### config.mk
export PLATFORM = asap7
export DESIGN_NAME = instr_issuer
export DESIGN_NICKNAME = d
export VERILOG_FILES = /design/src/rtl/issuer_pkg.sv /design/src/rtl/instr_fifo.sv /design/src/rtl/instr_issuer.sv
export SDC_FILE = /design/constraint.sdc
export NUM_CORES = 1
export LEC_CHECK = 0
export ABC_CLOCK_PERIOD_IN_PS = 668
export BUFFER_PORTS_ARGS = -buffer_cell BUFx4_ASAP7_75t_R
export CORE_MARGIN = 2
export CORE_UTILIZATION = 42
export CORNER = BC
export CTS_CLUSTER_DIAMETER = 50
export DETAILED_ROUTE_END_ITERATION = 7
export HOLD_SLACK_MARGIN = 6.0
export PLACE_DENSITY = 0.69
export SKIP_LAST_GASP = 1
export SLEW_MARGIN = 20
export SYNTH_ARGS = -nofsm -noshare
export SYNTH_HDL_FRONTEND = slang
export SYNTH_SLANG_ARGS = --single-unit
### constraint.sdc
# times in ps, capacitances in fF
create_clock -name clk -period 668 [get_ports clk]
set_clock_uncertainty 5 [all_clocks]
set_input_delay 66.8 -clock clk [delete_from_list [all_inputs] [get_ports clk]]
set_output_delay 66.8 -clock clk [all_outputs]
set_load 3 [all_outputs]
### src/rtl/issuer_pkg.sv
// Shared definitions for the instruction issuer: FSM encoding, word width
// and the packing order of the cpu status flags.
package issuer_pkg;

    localparam int unsigned WORD_W = 16;
    localparam int unsigned FLAG_W = 3;

    // Bit positions inside res_flags, packed as {Z,V,N}
    localparam int unsigned FLAG_Z_BIT = 2;
    localparam int unsigned FLAG_V_BIT = 1;
    localparam int unsigned FLAG_N_BIT = 0;

    typedef enum logic [2:0] {
        ST_IDLE    = 3'd0,
        ST_LAUNCH  = 3'd1,
        ST_ACK     = 3'd2,
        ST_BUSY    = 3'd3,
        ST_CAPTURE = 3'd4,
        ST_ERR     = 3'd5
    } issuer_state_e;

    // Single place that defines the {Z,V,N} ordering of captured flags
    function automatic logic [FLAG_W-1:0] pack_flags(input logic z, input logic v, input logic n);
        logic [FLAG_W-1:0] f;
        f             = 3'b000;
        f[FLAG_Z_BIT] = z;
        f[FLAG_V_BIT] = v;
        f[FLAG_N_BIT] = n;
        return f;
    endfunction

endpackage

### src/rtl/instr_fifo.sv
// Instruction FIFO. DEPTH must be a power of two (>= 2) so the read/write
// pointers wrap for free. A push while full is accepted only if a pop
// happens in the same cycle, which keeps the count at DEPTH.
module instr_fifo
    import issuer_pkg::*;
#(
    parameter int DEPTH = 8
) (
    input  logic                       clk,
    input  logic                       rst,
    input  logic                       wr_en,
    input  logic [WORD_W-1:0]          wr_data,
    input  logic                       rd_en,
    output logic [WORD_W-1:0]          rd_data,
    output logic                       full,
    output logic                       empty,
    output logic [$clog2(DEPTH+1)-1:0] count
);

    localparam int AW = $clog2(DEPTH);
    localparam int CW = $clog2(DEPTH + 1);

    logic [WORD_W-1:0] mem_r [DEPTH];
    logic [AW-1:0]     wr_ptr_r;
    logic [AW-1:0]     rd_ptr_r;
    logic [CW-1:0]     count_r;
    logic              push_s;
    logic              pop_s;

    assign full    = (count_r == CW'(DEPTH));
    assign empty   = (count_r == {CW{1'b0}});
    assign count   = count_r;
    assign rd_data = mem_r[rd_ptr_r];
    assign pop_s   = rd_en && !empty;
    assign push_s  = wr_en && (!full || pop_s);

    // Storage array; no reset needed since count gates every read
    always_ff @(posedge clk) begin
        if (push_s) begin
            mem_r[wr_ptr_r] <= wr_data;
        end
    end

    // Pointer and occupancy bookkeeping
    always_ff @(posedge clk) begin
        if (rst) begin
            wr_ptr_r <= {AW{1'b0}};
            rd_ptr_r <= {AW{1'b0}};
            count_r  <= {CW{1'b0}};
        end else begin
            if (push_s) begin
                wr_ptr_r <= wr_ptr_r + AW'(1);
            end
            if (pop_s) begin
                rd_ptr_r <= rd_ptr_r + AW'(1);
            end
            case ({push_s, pop_s})
                2'b10:   count_r <= count_r + CW'(1);
                2'b01:   count_r <= count_r - CW'(1);
                default: count_r <= count_r;
            endcase
        end
    end

endmodule

### src/rtl/instr_issuer.sv
// Instruction issuer: pops queued instruction words, hands them to the cpu
// with a load/start strobe, follows the cpu_waiting handshake and captures
// the result. A cpu that stops responding parks the block in ERR until reset.
module instr_issuer
    import issuer_pkg::*;
#(
    parameter int DEPTH   = 8,
    parameter int TIMEOUT = 16
) (
    input  logic        clk,
    input  logic        rst,
    input  logic        wr_en,
    input  logic [15:0] wr_data,
    output logic        full,
    input  logic        go,
    output logic [15:0] cpu_instr,
    output logic        cpu_load,
    output logic        cpu_start,
    input  logic        cpu_waiting,
    input  logic [15:0] cpu_out,
    input  logic        cpu_N,
    input  logic        cpu_V,
    input  logic        cpu_Z,
    output logic        res_valid,
    output logic [15:0] res_data,
    output logic [2:0]  res_flags,
    output logic        done,
    output logic        timeout
);

    localparam int CW = $clog2(DEPTH + 1);
    localparam int TW = $clog2(TIMEOUT + 1);

    issuer_state_e     state_r;
    issuer_state_e     state_next_s;
    logic [TW-1:0]     wait_cnt_r;
    logic              cnt_hit_s;
    logic              launch_s;
    logic              pop_s;
    logic              load_next_s;
    logic              cap_next_s;
    logic              err_next_s;
    logic [WORD_W-1:0] fifo_head_s;
    logic              fifo_empty_s;
    logic [CW-1:0]     fifo_count_s;

    logic [15:0]       cpu_instr_r;
    logic              cpu_load_r;
    logic              cpu_start_r;
    logic              res_valid_r;
    logic [15:0]       res_data_r;
    logic [2:0]        res_flags_r;
    logic              timeout_r;

    instr_fifo #(.DEPTH(DEPTH)) u_fifo (
        .clk     (clk),
        .rst     (rst),
        .wr_en   (wr_en),
        .wr_data (wr_data),
        .rd_en   (pop_s),
        .rd_data (fifo_head_s),
        .full    (full),
        .empty   (fifo_empty_s),
        .count   (fifo_count_s)
    );

    assign launch_s = go && !fifo_empty_s && cpu_waiting;
    // The edge that moves the counter from TIMEOUT-1 to TIMEOUT is the one
    // that leaves for ERR, so a stalled cpu gets exactly TIMEOUT cycles.
    assign cnt_hit_s = (wait_cnt_r == TW'(TIMEOUT - 1));

    assign cpu_instr = cpu_instr_r;
    assign cpu_load  = cpu_load_r;
    assign cpu_start = cpu_start_r;
    assign res_valid = res_valid_r;
    assign res_data  = res_data_r;
    assign res_flags = res_flags_r;
    assign timeout   = timeout_r;
    assign done      = (fifo_count_s == {CW{1'b0}}) && (state_r == ST_IDLE);

    // State register
    always_ff @(posedge clk) begin
        if (rst) begin
            state_r <= ST_IDLE;
        end else begin
            state_r <= state_next_s;
        end
    end

    // Next-state decode; go is only looked at in IDLE so a started
    // instruction always runs to completion
    always_comb begin
        state_next_s = state_r;
        case (state_r)
            ST_IDLE: begin
                if (launch_s) state_next_s = ST_LAUNCH;
                else          state_next_s = ST_IDLE;
            end
            ST_LAUNCH:  state_next_s = ST_ACK;
            ST_ACK: begin
                if (!cpu_waiting)   state_next_s = ST_BUSY;
                else if (cnt_hit_s) state_next_s = ST_ERR;
                else                state_next_s = ST_ACK;
            end
            ST_BUSY: begin
                if (cpu_waiting)    state_next_s = ST_CAPTURE;
                else if (cnt_hit_s) state_next_s = ST_ERR;
                else                state_next_s = ST_BUSY;
            end
            ST_CAPTURE: state_next_s = ST_IDLE;
            ST_ERR:     state_next_s = ST_ERR;
            default:    state_next_s = ST_IDLE;
        endcase
    end

    // Output decode, looking one state ahead so the strobes can be registered
    always_comb begin
        pop_s       = 1'b0;
        load_next_s = 1'b0;
        cap_next_s  = 1'b0;
        err_next_s  = 1'b0;
        case (state_next_s)
            ST_LAUNCH:  begin
                load_next_s = 1'b1;
                pop_s       = (state_r == ST_IDLE);
            end
            ST_CAPTURE: cap_next_s = 1'b1;
            ST_ERR:     err_next_s = 1'b1;
            default: begin
                pop_s       = 1'b0;
                load_next_s = 1'b0;
            end
        endcase
    end

    // Per-state wait counter: cleared on every state change, saturating
    always_ff @(posedge clk) begin
        if (rst) begin
            wait_cnt_r <= {TW{1'b0}};
        end else if (state_next_s != state_r) begin
            wait_cnt_r <= {TW{1'b0}};
        end else if (wait_cnt_r != TW'(TIMEOUT)) begin
            wait_cnt_r <= wait_cnt_r + TW'(1);
        end
    end

    // Registered cpu-facing and result outputs; the result is sampled on the
    // edge entering CAPTURE so res_valid is high during CAPTURE itself
    always_ff @(posedge clk) begin
        if (rst) begin
            cpu_instr_r <= 16'h0000;
            cpu_load_r  <= 1'b0;
            cpu_start_r <= 1'b0;
            res_valid_r <= 1'b0;
            res_data_r  <= 16'h0000;
            res_flags_r <= 3'b000;
            timeout_r   <= 1'b0;
        end else begin
            cpu_load_r  <= load_next_s;
            cpu_start_r <= load_next_s;
            res_valid_r <= cap_next_s;
            timeout_r   <= timeout_r | err_next_s;
            if (pop_s) begin
                cpu_instr_r <= fifo_head_s;
            end
            if (cap_next_s) begin
                res_data_r  <= cpu_out;
                res_flags_r <= pack_flags(cpu_Z, cpu_V, cpu_N);
            end
        end
    end

endmodule
Word-level counts from Yosys, hierarchy flattened
Memory sizes are Yosys's and may differ from the RTL's. A register that Yosys moved wholly into a read port is not among the register bits.
Cells that the tools add are included.
{ "totals": {"wordCells": 55, "mem_bits_ro": 0, "n_memories": 1, "out_inout_bits": 41, "ramBits": 128, "input_bits": 40, "latchBits": 0, "reg_bits": 40} }
{ "op_classes": {"n_div": 0, "shifts": 0, "n_addsub": 5, "order_cmp": 0, "eq_ne": 13, "reduce_logical": 12, "n_bitwise": 1, "muxes": 13, "n_mul": 0} }
{ "mem_list": {"columns": ["name", "words", "word_bits", "rd", "rd_ports_with_merged_regs", "wr", "line_no", "rtl"], "rows": [
  ["u_fifo.mem_r", 8, 16, 1, 1, 1, "instr_fifo.sv:23", "logic [WORD_W-1:0] mem_r [DEPTH];"]
]} }
{ "op_table": {"columns": ["cell", "count"], "rows": [
  ["3-bit case mux with 5 select lines", 1],
  ["3-bit two-way mux", 4],
  ["3-bit equality test (second input constant)", 3],
  ["4-bit case mux with 2 select lines", 1],
  ["1-bit two-way mux", 7],
  ["3-bit by 1-bit adder with 3-bit output (second input constant)", 2],
  ["3-bit by 1-bit equality test with 1-bit output (second input constant)", 2],
  ["3-bit by 2-bit equality test with 1-bit output (second input constant)", 2],
  ["5-bit by 1-bit adder with 5-bit output (second input constant)", 1],
  ["5-bit by 4-bit equality test with 1-bit output (second input constant)", 1],
  ["1-bit logical AND", 5],
  ["5-bit != test (second input constant)", 1],
  ["4-bit by 1-bit adder with 4-bit output (second input constant)", 1],
  ["4-bit equality test (second input constant)", 1],
  ["4-bit logical NOT", 1],
  ["4-bit by 1-bit subtractor with 4-bit output (second input constant)", 1],
  ["3-bit logical NOT", 1],
  ["3-bit != test", 1],
  ["2-bit by 1-bit equality test with 1-bit output (second input constant)", 1],
  ["2-bit equality test (second input constant)", 1],
  ["1-bit logical NOT", 2],
  ["2-bit nonzero test", 1],
  ["2-bit OR reduction", 1],
  ["1-bit logical OR", 1],
  ["1-bit bitwise OR", 1]
]} }

Logic depth before layout (Yosys ltp)
Gate-level depths: netlist (run 1).
{ "logic_depth": {"ltp_word": 13, "mapped_depth": 9, "ltp_nobuf": 7} }

By module
A second synthesis (run 1) with hierarchy kept.
{ "unflattened": {"cells_unflattened": 1042, "hier_area_um2": 127.327} }
{ "by_module_without_submodules": {"columns": ["module", "area_per_inst_um2", "n_inst", "cells_per_inst", "seq_area_each_um2"], "rows": [
  ["instr_fifo", 98.386, 1, 822, 41.116],
  ["instr_issuer", 28.941, 1, 220, 13.414]
]} }

Least setup slack after synthesis (run 1)
Ideal clock, no wire load.
{ "synth_path": {"path_kind": "input port to flip-flop", "start": "input wr_en", "end": "register u_fifo.count_r[2] (netlist: u_fifo.count[2])", "t_required_ps": 647.6, "slack_ps": 424.8, "arrival_ps": 222.8, "stages": 9, "cell_sequence": "BUFx2 -> INVx1 -> OA211x2 -> BUFx2 -> FAx1 -> INVx1 -> AND3x1 -> OR4x1 -> NAND2x1"} }
{ "synth_between": {"elab_chain_cells": 3, "elab_cells_between_ends": 5, "classes_between": "eq/ne (2); mux (1); reduce/logical (2)"} }
{ "synth_lines": {"columns": ["element", "line_no", "rtl"], "rows": [
  ["start: declaration", "instr_issuer.sv:12", "input logic wr_en,"],
  ["1-bit logical AND (*)", "instr_fifo.sv:35", "assign push_s = wr_en && (!full || pop_s);"],
  ["2-bit by 1-bit equality test with 1-bit output or 2-bit equality test (tied branches)", "instr_fifo.sv:57", "case ({push_s, pop_s})"],
  ["4-bit case mux with 2 select lines or 2-bit nonzero test (tied branches)", null, null],
  ["end signal: assignment", "instr_fifo.sv:58", "2'b10: count_r <= count_r + CW'(1);"],
  ["end signal: assignment", "instr_fifo.sv:59", "2'b01: count_r <= count_r - CW'(1);"],
  ["end signal: assignment", "instr_fifo.sv:60", "default: count_r <= count_r;"],
  ["end: declaration", "instr_fifo.sv:26", "logic [CW-1:0] count_r;"]
]} }
Every way passes the cells marked *; elsewhere a longest branch is shown, timed or not.
A chain may end at the register's enable or synchronous reset.

==> PnR_summary.wiki, run 1 <==
{| class="wikitable"
! Metric !! Value
|-
| Data arrival, critical path || 399 ps
|-
| Final setup vio count || 0
|-
| Total number of placement rows || 62
|-
| Maximum number of pins on one net before global-route repair || slightly above 90
|-
| Dpl cells || between 1,000 and 1,500
|-
| WP data required || 722 ps
|-
| Critical-path maximum fanout || 35
|-
| Htree depth || 4
|-
| Count of synthesis-stage warnings from yosys || 1
|-
| Most instantiated library cell after synthesis || DFFHQNx1_ASAP7_75t_R
|-
| Total detailed-routing wirelength || ~2400 um
|-
| Number of input and output port buffers inserted || 80
|-
| Commonest cells in the synthesized netlist || DFFHQNx1_ASAP7_75t_R (184), NOR2x1_ASAP7_75t_R (133), AO21x1_ASAP7_75t_R (122), INVx1_ASAP7_75t_R (120), NAND2x1_ASAP7_75t_R (105)
|-
| Clock latency on the worst-skew pair || 64 ps
|-
| Number of gates resized after cts || 0
|-
| Reg-to-reg setup timing slack || 323 ps
|-
| Final standard cell utilization of the core || 47.8%
|-
| Minimum clock period || roughly 350 ps
|-
| Share of post-route cells with drive strength above 1 || 26.5%
|-
| Top-level I/O count || between 80 and 90
|-
| Die Wd || around 21 um
|-
| Cell area after technology mapping || ~120 um2
|-
| Maximum frequency from static timing analysis || just under 3 GHz
|-
| Number of global-route vias before repair || 6,862
|-
| Chain of cells forming the critical path || INVx1 > OA211x2 > OR3x1 > AO21x1 > AND3x1
|-
| Stage delay of the slowest cell on the critical path || ~110 ps
|-
| Via count || ~8,000
|-
| Count of clock tree sinks || 184
|-
| Clock-pin transition on the worst setup and hold timing paths || ~14 ps
|-
| Mean area per synthesized cell || around 0.13 um2
|-
| Number of max-slew violations in the final report || 0
|-
| Final number of hold-violating endpoints || 0
|-
| Post-CTS Hold Buffers || 0
|-
| Count of nets after finishing || 1,044
|-
| Final period utilization || a little over 50%
|-
| Reported leakage power || between 80 and 90 nW
|-
| Core region area || roughly 280 um2
|-
| Proportion of register bits with asynchronous set or reset after synthesis || 0%
|-
| Top flip-flop cell by instance count after synthesis || DFFHQNx1_ASAP7_75t_R
|-
| Transition time at the pin with the least slew margin || roughly 260 ps
|-
| Yosys reg bits || 184
|-
| TritonCTS clock tree || done
|-
| Mapped Cells || approximately 970
|-
| CTS buffer count || 17
|-
| Die boundary height || 21.1 um
|-
| Final Wtd Congestion || ~0.55
|-
| Estimated wirelength of the detail-placed design || between 1000 and 1500 um
|-
| Overall routing resource usage || 6.28%
|-
| Max-capacitance violation count || 0
|-
| Type of the tightest min-delay check || input port to register
|-
| Number of detailed-routing iterations run before antenna repair || 4
|-
| Leading post-synthesis cells by cell area || DFFHQNx1_ASAP7_75t_R (44%), NOR2x1_ASAP7_75t_R (9.5%), AO21x1_ASAP7_75t_R (8.7%), OA211x2_ASAP7_75t_R (8.3%), NAND2x1_ASAP7_75t_R (7.5%)
|-
| Area overhead of the layout relative to synthesis || 10.6%
|-
| Cell with the largest stage delay on the worst path || DFFHQNx1_ASAP7_75t_R
|-
| Type of element capturing the critical path || register
|-
| Buffers inserted during post-CTS setup optimization || 0
|-
| DRC violation count after routing || 0
|-
| Worst hold slack after final layout || 11.8 ps
|-
| Sequential-to-total area share from yosys stat || a little over two fifths
|-
| N_diodes || 0
|-
| Non-filler cells in the finished layout || between 1,000 and 1,500
|-
| Synthesized net count || 1,012
|-
| Routed length per instance || 2.09 um
|-
| First-pass GRT wire length || between 3000 and 4000 um
|-
| Ratio of routed vias to standard cells || 6.99
|-
| Clock tree root buffer cell || BUFx4_ASAP7_75t_R
|-
| Number of buffer and inverter instances along the worst setup path || 1
|-
| Critical path class || register to register
|-
| Antenna-violating nets left || 0
|-
| Largest area contributor in the netlist || DFFHQNx1_ASAP7_75t_R
|-
| Max VDD drop || 2.58 mV
|-
| Setup repair after global routing missed its margin || no
|-
| Number of unique standard cell types used by synthesis || 33
|-
| Tot Pwr || approximately 0.0014 W
|-
| Initial Util || a little over two fifths
|-
| Overall die area || 446 um2
|-
| Result of the run || finished clean
|-
| Detailed Route Iter0 Violations || roughly 210
|-
| Total power divided by cell area || between 10,000 and 15,000 nW/um2
|-
| Portion of synthesized cell area occupied by the leading cell type || between 40% and 50%
|-
| Global route total overflow || 0
|-
| Accumulated negative setup slack || 0 ps
|-
| Startpoint type of the worst setup path || register
|-
| Kind of cell adding the most delay to the critical path || flip-flops
|-
| Max clock buf depth || 2
|-
| Relative max-transition margin || a little under a fifth
|}
per-layer routing:
layer / wire, um / global-route usage (%) / up-vias
M7: 0 / 0 / -
M6: 0 / 0 / 0
M5: 46 / 1.50 / 0
M4: 184 / 2.00 / 41
M3: 1010 / 10.9 / 367
M2: 1140 / 16.4 / 4312
M1: - / - / 3252
logic make-up (layout without fill, tap and decap cells):
logic type / after synthesis / in the layout / synth area share [%]
AND/OR/NAND/NOR: 333 / 333 / 24.7
AO/OA/AOI/OAI: 254 / 254 / 21.1
buffers and inverters: 191 / 236 / 9.35
flip-flops: 184 / 184 / 43.6
XOR/XNOR: 8 / 8 / 1.04
adder cells (fa/ha/maj): 1 / 1 / 0.166
path summary, 6_finish.rpt:
check	end	from	cells after the start
worst max register to register	cpu_instr[0]$_SDFFE_PP0P_	u_fifo.rd_ptr_r[1]$_SDFFE_PP0P_	5
worst max-delay path	cpu_instr[0]$_SDFFE_PP0P_	u_fifo.rd_ptr_r[1]$_SDFFE_PP0P_	5
worst min-delay path	timeout$_SDFF_PP0_	rst	2
worst min register to register	timeout$_SDFF_PP0_	timeout$_SDFF_PP0_	1
per-stage QoR:
step	setup WS, ps	area (um2)
2_1_floorplan	425	123
3_3_place_gp	331	129
3_5_place_dp	327	129
4_1_cts	331	136
5_1_grt	311	136
6_report	323	136
layout by cell type (no fill, tap or decap), types with 2 or more instances in the layout:
cell type | Yosys | layout
BUFx3_ASAP7_75t_R | 10 | 2
AND4x1_ASAP7_75t_R | 4 | 4
NAND2x1_ASAP7_75t_R | 105 | 105
AND4x2_ASAP7_75t_R | 3 | 3
INVx1_ASAP7_75t_R | 120 | 120
OA31x2_ASAP7_75t_R | 2 | 2
XNOR2x2_ASAP7_75t_R | 6 | 6
CKINVDCx5p33_ASAP7_75t_R | 0 | 6
AO21x1_ASAP7_75t_R | 122 | 122
BUFx4_ASAP7_75t_R | 0 | 81
OAI21x1_ASAP7_75t_R | 4 | 4
NOR2x1_ASAP7_75t_R | 133 | 133
OA21x2_ASAP7_75t_R | 3 | 3
AND5x2_ASAP7_75t_R | 4 | 4
BUFx10_ASAP7_75t_R | 0 | 18
INVx5_ASAP7_75t_R | 0 | 2
OR3x1_ASAP7_75t_R | 36 | 36
AOI21x1_ASAP7_75t_R | 2 | 2
AND3x1_ASAP7_75t_R | 25 | 25
XOR2x2_ASAP7_75t_R | 2 | 2
AO21x2_ASAP7_75t_R | 30 | 30
OR4x1_ASAP7_75t_R | 6 | 6
OA211x2_ASAP7_75t_R | 88 | 88
DFFHQNx1_ASAP7_75t_R | 184 | 183
AND2x2_ASAP7_75t_R | 11 | 11
AO221x1_ASAP7_75t_R | 2 | 2
INVx3_ASAP7_75t_R | 0 | 2
state kept, by name (all words and copies together) (netlist names):
name	flops
res_valid	1
state_r	3
u_fifo.rd_ptr_r	3
cpu_instr	16
cpu_start	1
u_fifo.mem_r	128
u_fifo.wr_ptr_r	3
u_fifo.count	4
res_data	16
wait_cnt_r	5
res_flags	3
timeout	1
where the power goes:
| part | total [W] | switching (W) | internal (W) |
|---|---|---|---|
| Sequential | 0.000668 | 0.0000880 | 0.000580 |
| Combinational | 0.000324 | 0.000128 | 0.000196 |
| Clock | 0.000369 | 0.000181 | 0.000188 |
layout make-up:
cell class              count  area (um2)
fillers                  1401         149
multi-input cells         596        57.9
flip-flops and latches    184        53.7
repair buffers             84        8.75
inverters                 120        5.25
clock buffers              19        4.04
well taps                 124        3.62
clock inverters            13        2.86
(Power assumes the default switching activity.)
==> run 2: changes to the inputs <==
--- a/config.mk
+++ b/config.mk
@@ -5,7 +5,7 @@
 export SDC_FILE = /design/constraint.sdc
 export NUM_CORES = 1
 export LEC_CHECK = 0
-export ABC_CLOCK_PERIOD_IN_PS = 668
+export ABC_CLOCK_PERIOD_IN_PS = 330
 export BUFFER_PORTS_ARGS = -buffer_cell BUFx4_ASAP7_75t_R
 export CORE_MARGIN = 2
 export CORE_UTILIZATION = 42
==> constraint.sdc (replaced) <==
# times in ps, capacitances in fF
create_clock -name clk -period 330 [get_ports clk]
set_clock_uncertainty 5 [all_clocks]
set_input_delay 33 -clock clk [delete_from_list [all_inputs] [get_ports clk]]
set_output_delay 33 -clock clk [all_outputs]
set_load 3 [all_outputs]
==> run 2 against run 1 <==
Against the previous run:
- non-clock buffer count grew 84
- largest power group unchanged
- critical endpoint is now u_fifo.rd_ptr_r[0]$_SDFFE_PP0P_
- combinational power grew 110%
- global-route usage grew 0.16 points
- clock power grew 110%
- utilization grew 2.1 points
==> PnR_summary.wiki, run 2 (same netlist as run 1, synthesis figures left out) <==
{| class="wikitable"
! Metric !! Value
|-
| Top-level I/O count || 81 (unchanged)
|-
| Summed area of non-filler cells in the final layout || 142 um2 (was 136 um2)
|-
| Flip-flop count of the largest register after layout || 128 (unchanged)
|-
| TritonCTS clock tree || done (unchanged)
|-
| Number of detailed-routing iterations run before antenna repair || 4 (unchanged)
|-
| Internal portion of total power || 0.00199 W (was 0.000964 W)
|-
| N_diodes || 0 (unchanged)
|-
| Final number of hold-violating endpoints || 0 (unchanged)
|-
| Routed length per instance || 1.96 um (was 2.09 um)
|-
| Total power divided by cell area || 19,600 nW/um2 (was 10,000 nW/um2)
|-
| Setup repair after global routing missed its margin || no (unchanged)
|-
| Register share of total power || 48.0% (was 49.1%)
|-
| Transition time at the pin with the least slew margin || 161 ps (was 259 ps)
|-
| Switching pwr || 0.000791 W (was 0.000397 W)
|-
| Max VDD drop || 5.64 mV (was 2.58 mV)
|-
| Maximum frequency from static timing analysis || 3.61 GHz (was 2.90 GHz)
|-
| Register with the most flip-flops || u_fifo.mem_r (unchanged)
|-
| Area overhead of the layout relative to synthesis || 15.4% (was 10.6%)
|-
| Combinational cell fraction of total power || 24.6% (was 23.8%)
|-
| Stage delay of the slowest cell on the critical path || 64 ps (was 108 ps)
|-
| Clock latency on the worst-skew pair || 66 ps (was 64 ps)
|-
| Number of max-slew violations in the final report || 0 (unchanged)
|-
| Final period utilization || 83.9% (was 51.7%)
|-
| Result of the run || finished clean (unchanged)
|-
| Number of global-route vias before repair || 7,311 (was 6,862)
|-
| Placement-stage cell area || 130 um2 (was 129 um2)
|-
| DRC violation count after routing || 0 (unchanged)
|-
| CTS buffer count || 17 (unchanged)
|-
| Startpoint type of the worst setup path || register (unchanged)
|-
| WP data required || 381 ps (was 722 ps)
|-
| Critical path class || register to register (unchanged)
|-
| Share of post-route cells with drive strength above 1 || 32.1% (was 26.5%)
|-
| Part of the power in the clock network || 27.4% (was 27.1%)
|-
| Type of the tightest min-delay check || input port to register (unchanged)
|-
| Via count || 8,267 (was 7,972)
|-
| Global route total overflow || 0 (unchanged)
|-
| Number of gates resized after cts || 0 (unchanged)
|-
| Clock-pin transition on the worst setup and hold timing paths || 16 ps (was 14 ps)
|-
| Clock tree root buffer cell || BUFx4_ASAP7_75t_R (unchanged)
|-
| Detailed Route Iter0 Violations || 223 (was 206)
|-
| Core region area || 285 um2 (unchanged)
|-
| First-pass GRT wire length || 3800 um (was 3670 um)
|-
| Total detailed-routing wirelength || 2390 um (was 2380 um)
|-
| Reported leakage power || 89.9 nW (was 85.2 nW)
|-
| Htree depth || 4 (unchanged)
|-
| Accumulated negative setup slack || 0 ps (unchanged)
|-
| Die boundary height || 21.1 um (unchanged)
|-
| Ratio of routed vias to standard cells || 6.75 (was 6.99)
|-
| Initial Util || 43.2% (unchanged)
|-
| Relative max-transition margin || 49.7% (was 19.0%)
|-
| Total number of placement rows || 62 (unchanged)
|-
| Fraction of power spent switching nets || 28.5% (was 29.2%)
|-
| Data arrival, critical path || 328 ps (was 399 ps)
|-
| Maximum number of pins on one net before global-route repair || 51 (was 93)
|-
| Number of input and output port buffers inserted || 80 (unchanged)
|-
| Max-capacitance violation count || 0 (unchanged)
|-
| Most common library cell in the layout ignoring fill and taps || DFFHQNx1_ASAP7_75t_R (unchanged)
|-
| Critical-path maximum fanout || 20 (was 35)
|-
| Count of clock tree sinks || 184 (unchanged)
|-
| Overall routing resource usage || 6.44% (was 6.28%)
|-
| Cell with the largest stage delay on the worst path || DFFHQNx1_ASAP7_75t_R (unchanged)
|-
| Max clock buf depth || 2 (unchanged)
|-
| Buffers inserted during post-CTS setup optimization || 0 (unchanged)
|-
| Final Wtd Congestion || 0.552 (was 0.546)
|-
| Final setup vio count || 0 (unchanged)
|-
| Antenna-violating nets left || 0 (unchanged)
|-
| Estimated wirelength of the detail-placed design || 1490 um (was 1480 um)
|-
| Chain of cells forming the critical path || AND5x2 > OAI21x1 > BUFx3 > XOR2x2 > AND2x2 (was INVx1 > OA211x2 > OR3x1 > AO21x1 > AND3x1)
|-
| Count of nets after finishing || 1,128 (was 1,044)
|-
| Most frequent cells in the layout || DFFHQNx1_ASAP7_75t_R (183), NOR2x1_ASAP7_75t_R (133), AO21x1_ASAP7_75t_R (122) (unchanged)
|-
| Minimum clock period || 277 ps (was 345 ps)
|-
| Type of element capturing the critical path || register (unchanged)
|-
| Die Wd || 21.1 um (unchanged)
|-
| Overall die area || 446 um2 (unchanged)
|}
==> run 2: metal layers <==
metal / GRT usage (%) / wire length [um]
M6: 0 / 0
M5: 1.12 / 26
M3: 11.5 / 1040
M2: 17.0 / 1110
M7: 0 / 0
M4: 1.83 / 209
==> run 2: worst max-delay path: cells and delay by family, from the launching register on <==
family	cells	cell delay, ps
and+or+nand+nor	2	60
xor gates and xnor gates	1	31
buffers and inverters	1	44
AOI/OAI and AO/OA	1	55
DFF	1	64
==> run 2: final timing paths <==
kind | to | slack [ps] | start | cells past startpoint
max reg2reg | u_fifo.rd_ptr_r[0]$_SDFFE_PP0P_ | 53 | state_r[1]$_SDFF_PP0_ | 5
min | u_fifo.mem_r[5][11]$_DFFE_PP_ | 12 | wr_data[11] | 4
min reg2reg | cpu_instr[1]$_SDFFE_PP0P_ | 41 | cpu_instr[1]$_SDFFE_PP0P_ | 2
max | u_fifo.rd_ptr_r[0]$_SDFFE_PP0P_ | 53 | state_r[1]$_SDFF_PP0_ | 5
==> run 2: area by class of cell <==
class                      count  area [um2]
sequential                   184        53.7
multi-input combinational    596        57.9
inverter                     120        5.25
fill                        1382         143
clock buffer                  21        4.43
tap                          124        3.62
timing repair buffer         168        14.9
clock inverter                11        2.17
==> run 2: stage by stage <==
| step | instances | util [%] | hold WS [ps] | power (W) | setup WS [ps] |
|---|---|---|---|---|---|
| detailed placement | 1117 | 45.6 | 31.5 | 0.00202 | 59.3 |
| floorplan | 971 | - | 30.3 | 0.00194 | 110 |
| global route | 1224 | 49.9 | 9.61 | 0.00286 | 47.7 |
| global placement | 1117 | 45.6 | 31.2 | 0.00202 | 63.4 |
| CTS | 1223 | 49.8 | 6.91 | 0.00278 | 58.0 |
| finish | 1224 | 49.9 | 11.7 | 0.00278 | 53.1 |
==> run 2: what timing repair did <==
item	4_1_cts	5_1_grt
endpoints found under the setup margin	0	0
endpoints found under the hold margin	153	1
hold buffers	74	1
==> run 2: power by group through the flow <==
stage / Clock (W) / Combinational [W] / Sequential, W
final: 0.000762 / 0.000682 / 0.00133
after detailed placement: 0 / 0.000659 / 0.00136
after global placement: 0 / 0.000654 / 0.00136
after CTS: 0.000766 / 0.000682 / 0.00134
after floorplan: 0 / 0.000598 / 0.00134
after global routing: 0.000791 / 0.000718 / 0.00135
==> run 3: changes to the inputs <==
--- a/config.mk
+++ b/config.mk
@@ -5,7 +5,7 @@
 export SDC_FILE = /design/constraint.sdc
 export NUM_CORES = 1
 export LEC_CHECK = 0
-export ABC_CLOCK_PERIOD_IN_PS = 330
+export ABC_CLOCK_PERIOD_IN_PS = 250
 export BUFFER_PORTS_ARGS = -buffer_cell BUFx4_ASAP7_75t_R
 export CORE_MARGIN = 2
 export CORE_UTILIZATION = 42
@@ -13,7 +13,7 @@
 export CTS_CLUSTER_DIAMETER = 50
 export DETAILED_ROUTE_END_ITERATION = 7
 export HOLD_SLACK_MARGIN = 6.0
-export PLACE_DENSITY = 0.69
+export PLACE_DENSITY = 0.72
 export SKIP_LAST_GASP = 1
 export SLEW_MARGIN = 20
 export SYNTH_ARGS = -nofsm -noshare
==> constraint.sdc (replaced) <==
# times in ps, capacitances in fF
create_clock -name clk -period 250 [get_ports clk]
set_clock_uncertainty 5 [all_clocks]
set_input_delay 25 -clock clk [delete_from_list [all_inputs] [get_ports clk]]
set_output_delay 25 -clock clk [all_outputs]
set_load 3 [all_outputs]
==> run 3 against run 2 <==
Against the previous run:
- cell area increased by 3.1%
- die area is the same
- sequential share of layout area fell by 1.1 points
- global-route usage increased by 0.30 points
- highest routed layer unchanged
- non-clock buffer count rose by 60
- sequential power grew 32%
- cell count rose by 4.9%
==> PnR_summary.wiki, run 3 (same netlist as run 1, synthesis figures left out) <==
{| class="wikitable"
! Metric !! Value
|-
| TritonCTS clock tree || done (unchanged)
|-
| Worst path setup slack after routing || 20.8 ps (was 53.1 ps)
|-
| Number of input and output port buffers inserted || 80 (unchanged)
|-
| Detailed-routing wirelength on M2 || 1130 um (was 1110 um)
|-
| Part of the power in the clock network || 26.9% (was 27.4%)
|-
| Ratio of routed vias to standard cells || 6.75 (about the same)
|-
| Max-capacitance violation count || 0 (unchanged)
|-
| Internal portion of total power || 0.00265 W (was 0.00199 W)
|-
| Startpoint type of the worst setup path || register (unchanged)
|-
| Die Wd || 21.1 um (unchanged)
|-
| Worst slack, placed || 30.8 ps (was 59.3 ps)
|-
| Total power divided by cell area || 25,300 nW/um2 (was 19,600 nW/um2)
|-
| Multi-input gate area || 57.9 um2 (unchanged)
|-
| Flip-flop count of the largest register after layout || 128 (unchanged)
|-
| Htree depth || 4 (unchanged)
|-
| Clock latency on the worst-skew pair || 69 ps (was 66 ps)
|-
| Routed M3 length || 1100 um (was 1040 um)
|-
| Max clock buf depth || 2 (unchanged)
|-
| Type of element capturing the critical path || register (unchanged)
|-
| Critical-path maximum fanout || 30 (was 20)
|-
| Result of the run || finished clean (unchanged)
|-
| Clock-pin transition on the worst setup and hold timing paths || 14 ps (was 16 ps)
|-
| Filler cells || 1,309 (was 1,382)
|-
| Routed length per instance || 1.93 um (was 1.96 um)
|-
| Transition time at the pin with the least slew margin || 108 ps (was 161 ps)
|-
| Type of the tightest min-delay check || input port to register (unchanged)
|-
| Detailed Route Iter0 Violations || 156 (was 223)
|-
| Total detailed-routing wirelength || 2480 um (was 2390 um)
|-
| Accumulated negative setup slack || 0 ps (unchanged)
|-
| Reported leakage power || 94.9 nW (was 89.9 nW)
|-
| Buffers inserted during post-CTS setup optimization || 0 (unchanged)
|-
| Final period utilization || 91.7% (was 83.9%)
|-
| Count of nets after finishing || 1,188 (was 1,128)
|-
| Switching pwr || 0.00105 W (was 0.000791 W)
|-
| Antenna-violating nets left || 0 (unchanged)
|-
| WP data required || 299 ps (was 381 ps)
|-
| Final number of hold-violating endpoints || 0 (unchanged)
|-
| Dpl cells || 1,140 (was 1,117)
|-
| Data arrival, critical path || 279 ps (was 328 ps)
|-
| Minimum clock period || 229 ps (was 277 ps)
|-
| Maximum number of pins on one net before global-route repair || 35 (was 51)
|-
| Most common library cell in the layout ignoring fill and taps || DFFHQNx1_ASAP7_75t_R (unchanged)
|-
| Overall routing resource usage || 6.73% (was 6.44%)
|-
| Critical path class || register to register (unchanged)
|-
| Register share of total power || 47.6% (was 48.0%)
|-
| Max VDD drop || 7.30 mV (was 5.64 mV)
|-
| Number of detailed-routing iterations run before antenna repair || 4 (unchanged)
|-
| Global route total overflow || 0 (unchanged)
|-
| Share of post-route cells with drive strength above 1 || 35.6% (was 32.1%)
|-
| Number of global-route vias before repair || 7,688 (was 7,311)
|-
| Estimated wirelength of the detail-placed design || 1620 um (was 1490 um)
|-
| Top-level I/O count || 81 (unchanged)
|-
| Initial Util || 43.2% (unchanged)
|-
| Relative max-transition margin || 66.3% (was 49.7%)
|-
| First-pass GRT wire length || 3950 um (was 3800 um)
|-
| Core region area || 285 um2 (unchanged)
|-
| Die boundary height || 21.1 um (unchanged)
|-
| Overall die area || 446 um2 (unchanged)
|-
| Count of clock tree sinks || 184 (unchanged)
|-
| Sequential cell area || 53.7 um2 (unchanged)
|-
| Clock tree root buffer cell || BUFx4_ASAP7_75t_R (unchanged)
|-
| Non-filler cells in the finished layout || 1,284 (was 1,224)
|-
| Most frequent cells in the layout || DFFHQNx1_ASAP7_75t_R (183), NOR2x1_ASAP7_75t_R (133), AO21x1_ASAP7_75t_R (122) (unchanged)
|-
| Fraction of power spent switching nets || 28.3% (was 28.5%)
|-
| Combinational cell fraction of total power || 25.5% (was 24.6%)
|-
| Register with the most flip-flops || u_fifo.mem_r (unchanged)
|-
| Final Wtd Congestion || 0.553 (was 0.552)
|-
| Area overhead of the layout relative to synthesis || 18.9% (was 15.4%)
|-
| Final setup vio count || 0 (unchanged)
|-
| Total number of placement rows || 62 (unchanged)
|-
| DRC violation count after routing || 0 (unchanged)
|-
| Number of max-slew violations in the final report || 0 (unchanged)
|-
| Maximum frequency from static timing analysis || 4.36 GHz (was 3.61 GHz)
|-
| CTS buffer count || 17 (unchanged)
|-
| N_diodes || 0 (unchanged)
|-
| WL M4 || 211 um (was 209 um)
|-
| Via count || 8,661 (was 8,267)
|-
| Setup repair after global routing missed its margin || no (unchanged)
|}
## run 3: per-layer routing
metal	vias to the layer above	GRT usage [%]	share of wire (%)
M7	-	0	0
M6	0	0	0
M5	0	1.59	1.6
M4	39	1.80	8.5
M3	404	12.1	44
M2	4678	17.4	45
M1	3540	-	-
## run 3: final cells by class
type	instances	share of cell area [%]
repair buffers	228	13.6
clock buffers	24	3.18
flip-flops and latches	184	36.7
well taps	124	2.47
multi-input cells	596	39.5
inverters	120	3.59
clock inverters	8	0.897
## run 3: through the flow
step / cell area, um2 / utilization (%) / hold slack (ps) / total power, W
3_3_place_gp: 132 / 46.4 / 31.0 / 0.00269
4_1_cts: 146 / 51.1 / 6.02 / 0.00370
3_5_place_dp: 132 / 46.4 / 32.4 / 0.00269
2_1_floorplan: 123 / - / 23.6 / 0.00256
6_report: 146 / 51.4 / 7.56 / 0.00370
5_1_grt: 146 / 51.4 / 6.10 / 0.00380
## run 3: power groups by stage
stage | clock network [W] | logic, W | registers (W)
2_1_floorplan | 0 | 0.000790 | 0.00177
3_3_place_gp | 0 | 0.000890 | 0.00180
3_5_place_dp | 0 | 0.000897 | 0.00180
4_1_cts | 0.00100 | 0.000939 | 0.00176
5_1_grt | 0.00104 | 0.000990 | 0.00177
6_report | 0.000996 | 0.000944 | 0.00176
## run 3: path summary, 6_finish.rpt
path                                                start                            to  slack, ps  cells after the start
worst min register to register  cpu_instr[9]$_SDFFE_PP0P_     cpu_instr[9]$_SDFFE_PP0P_         41                      2
worst max-delay path                state_r[2]$_SDFF_PP0_     res_data[15]$_SDFFE_PP0P_         21                      7
worst max register to register      state_r[2]$_SDFF_PP0_     res_data[15]$_SDFFE_PP0P_         21                      7
worst min-delay path                           wr_data[6]  u_fifo.mem_r[3][6]$_DFFE_PP_          8                      4
## run 3: what timing repair did
item / in CTS / in global routing
resized for setup: 0 / 0
hold buffers: 102 / 10
endpoints found under the setup margin: 0 / 0
hold endpoints to repair: 156 / 42
## run 3: critical path, stage by stage (launching register included)
cell	delay [ps]
DFFHQNx1_ASAP7_75t_R	41
BUFx3_ASAP7_75t_R	20
INVx1_ASAP7_75t_R	17
OR4x1_ASAP7_75t_R	49
BUFx6f_ASAP7_75t_R	31
NAND2x1_ASAP7_75t_R	14
OA211x2_ASAP7_75t_R	21
BUFx2_ASAP7_75t_R	13
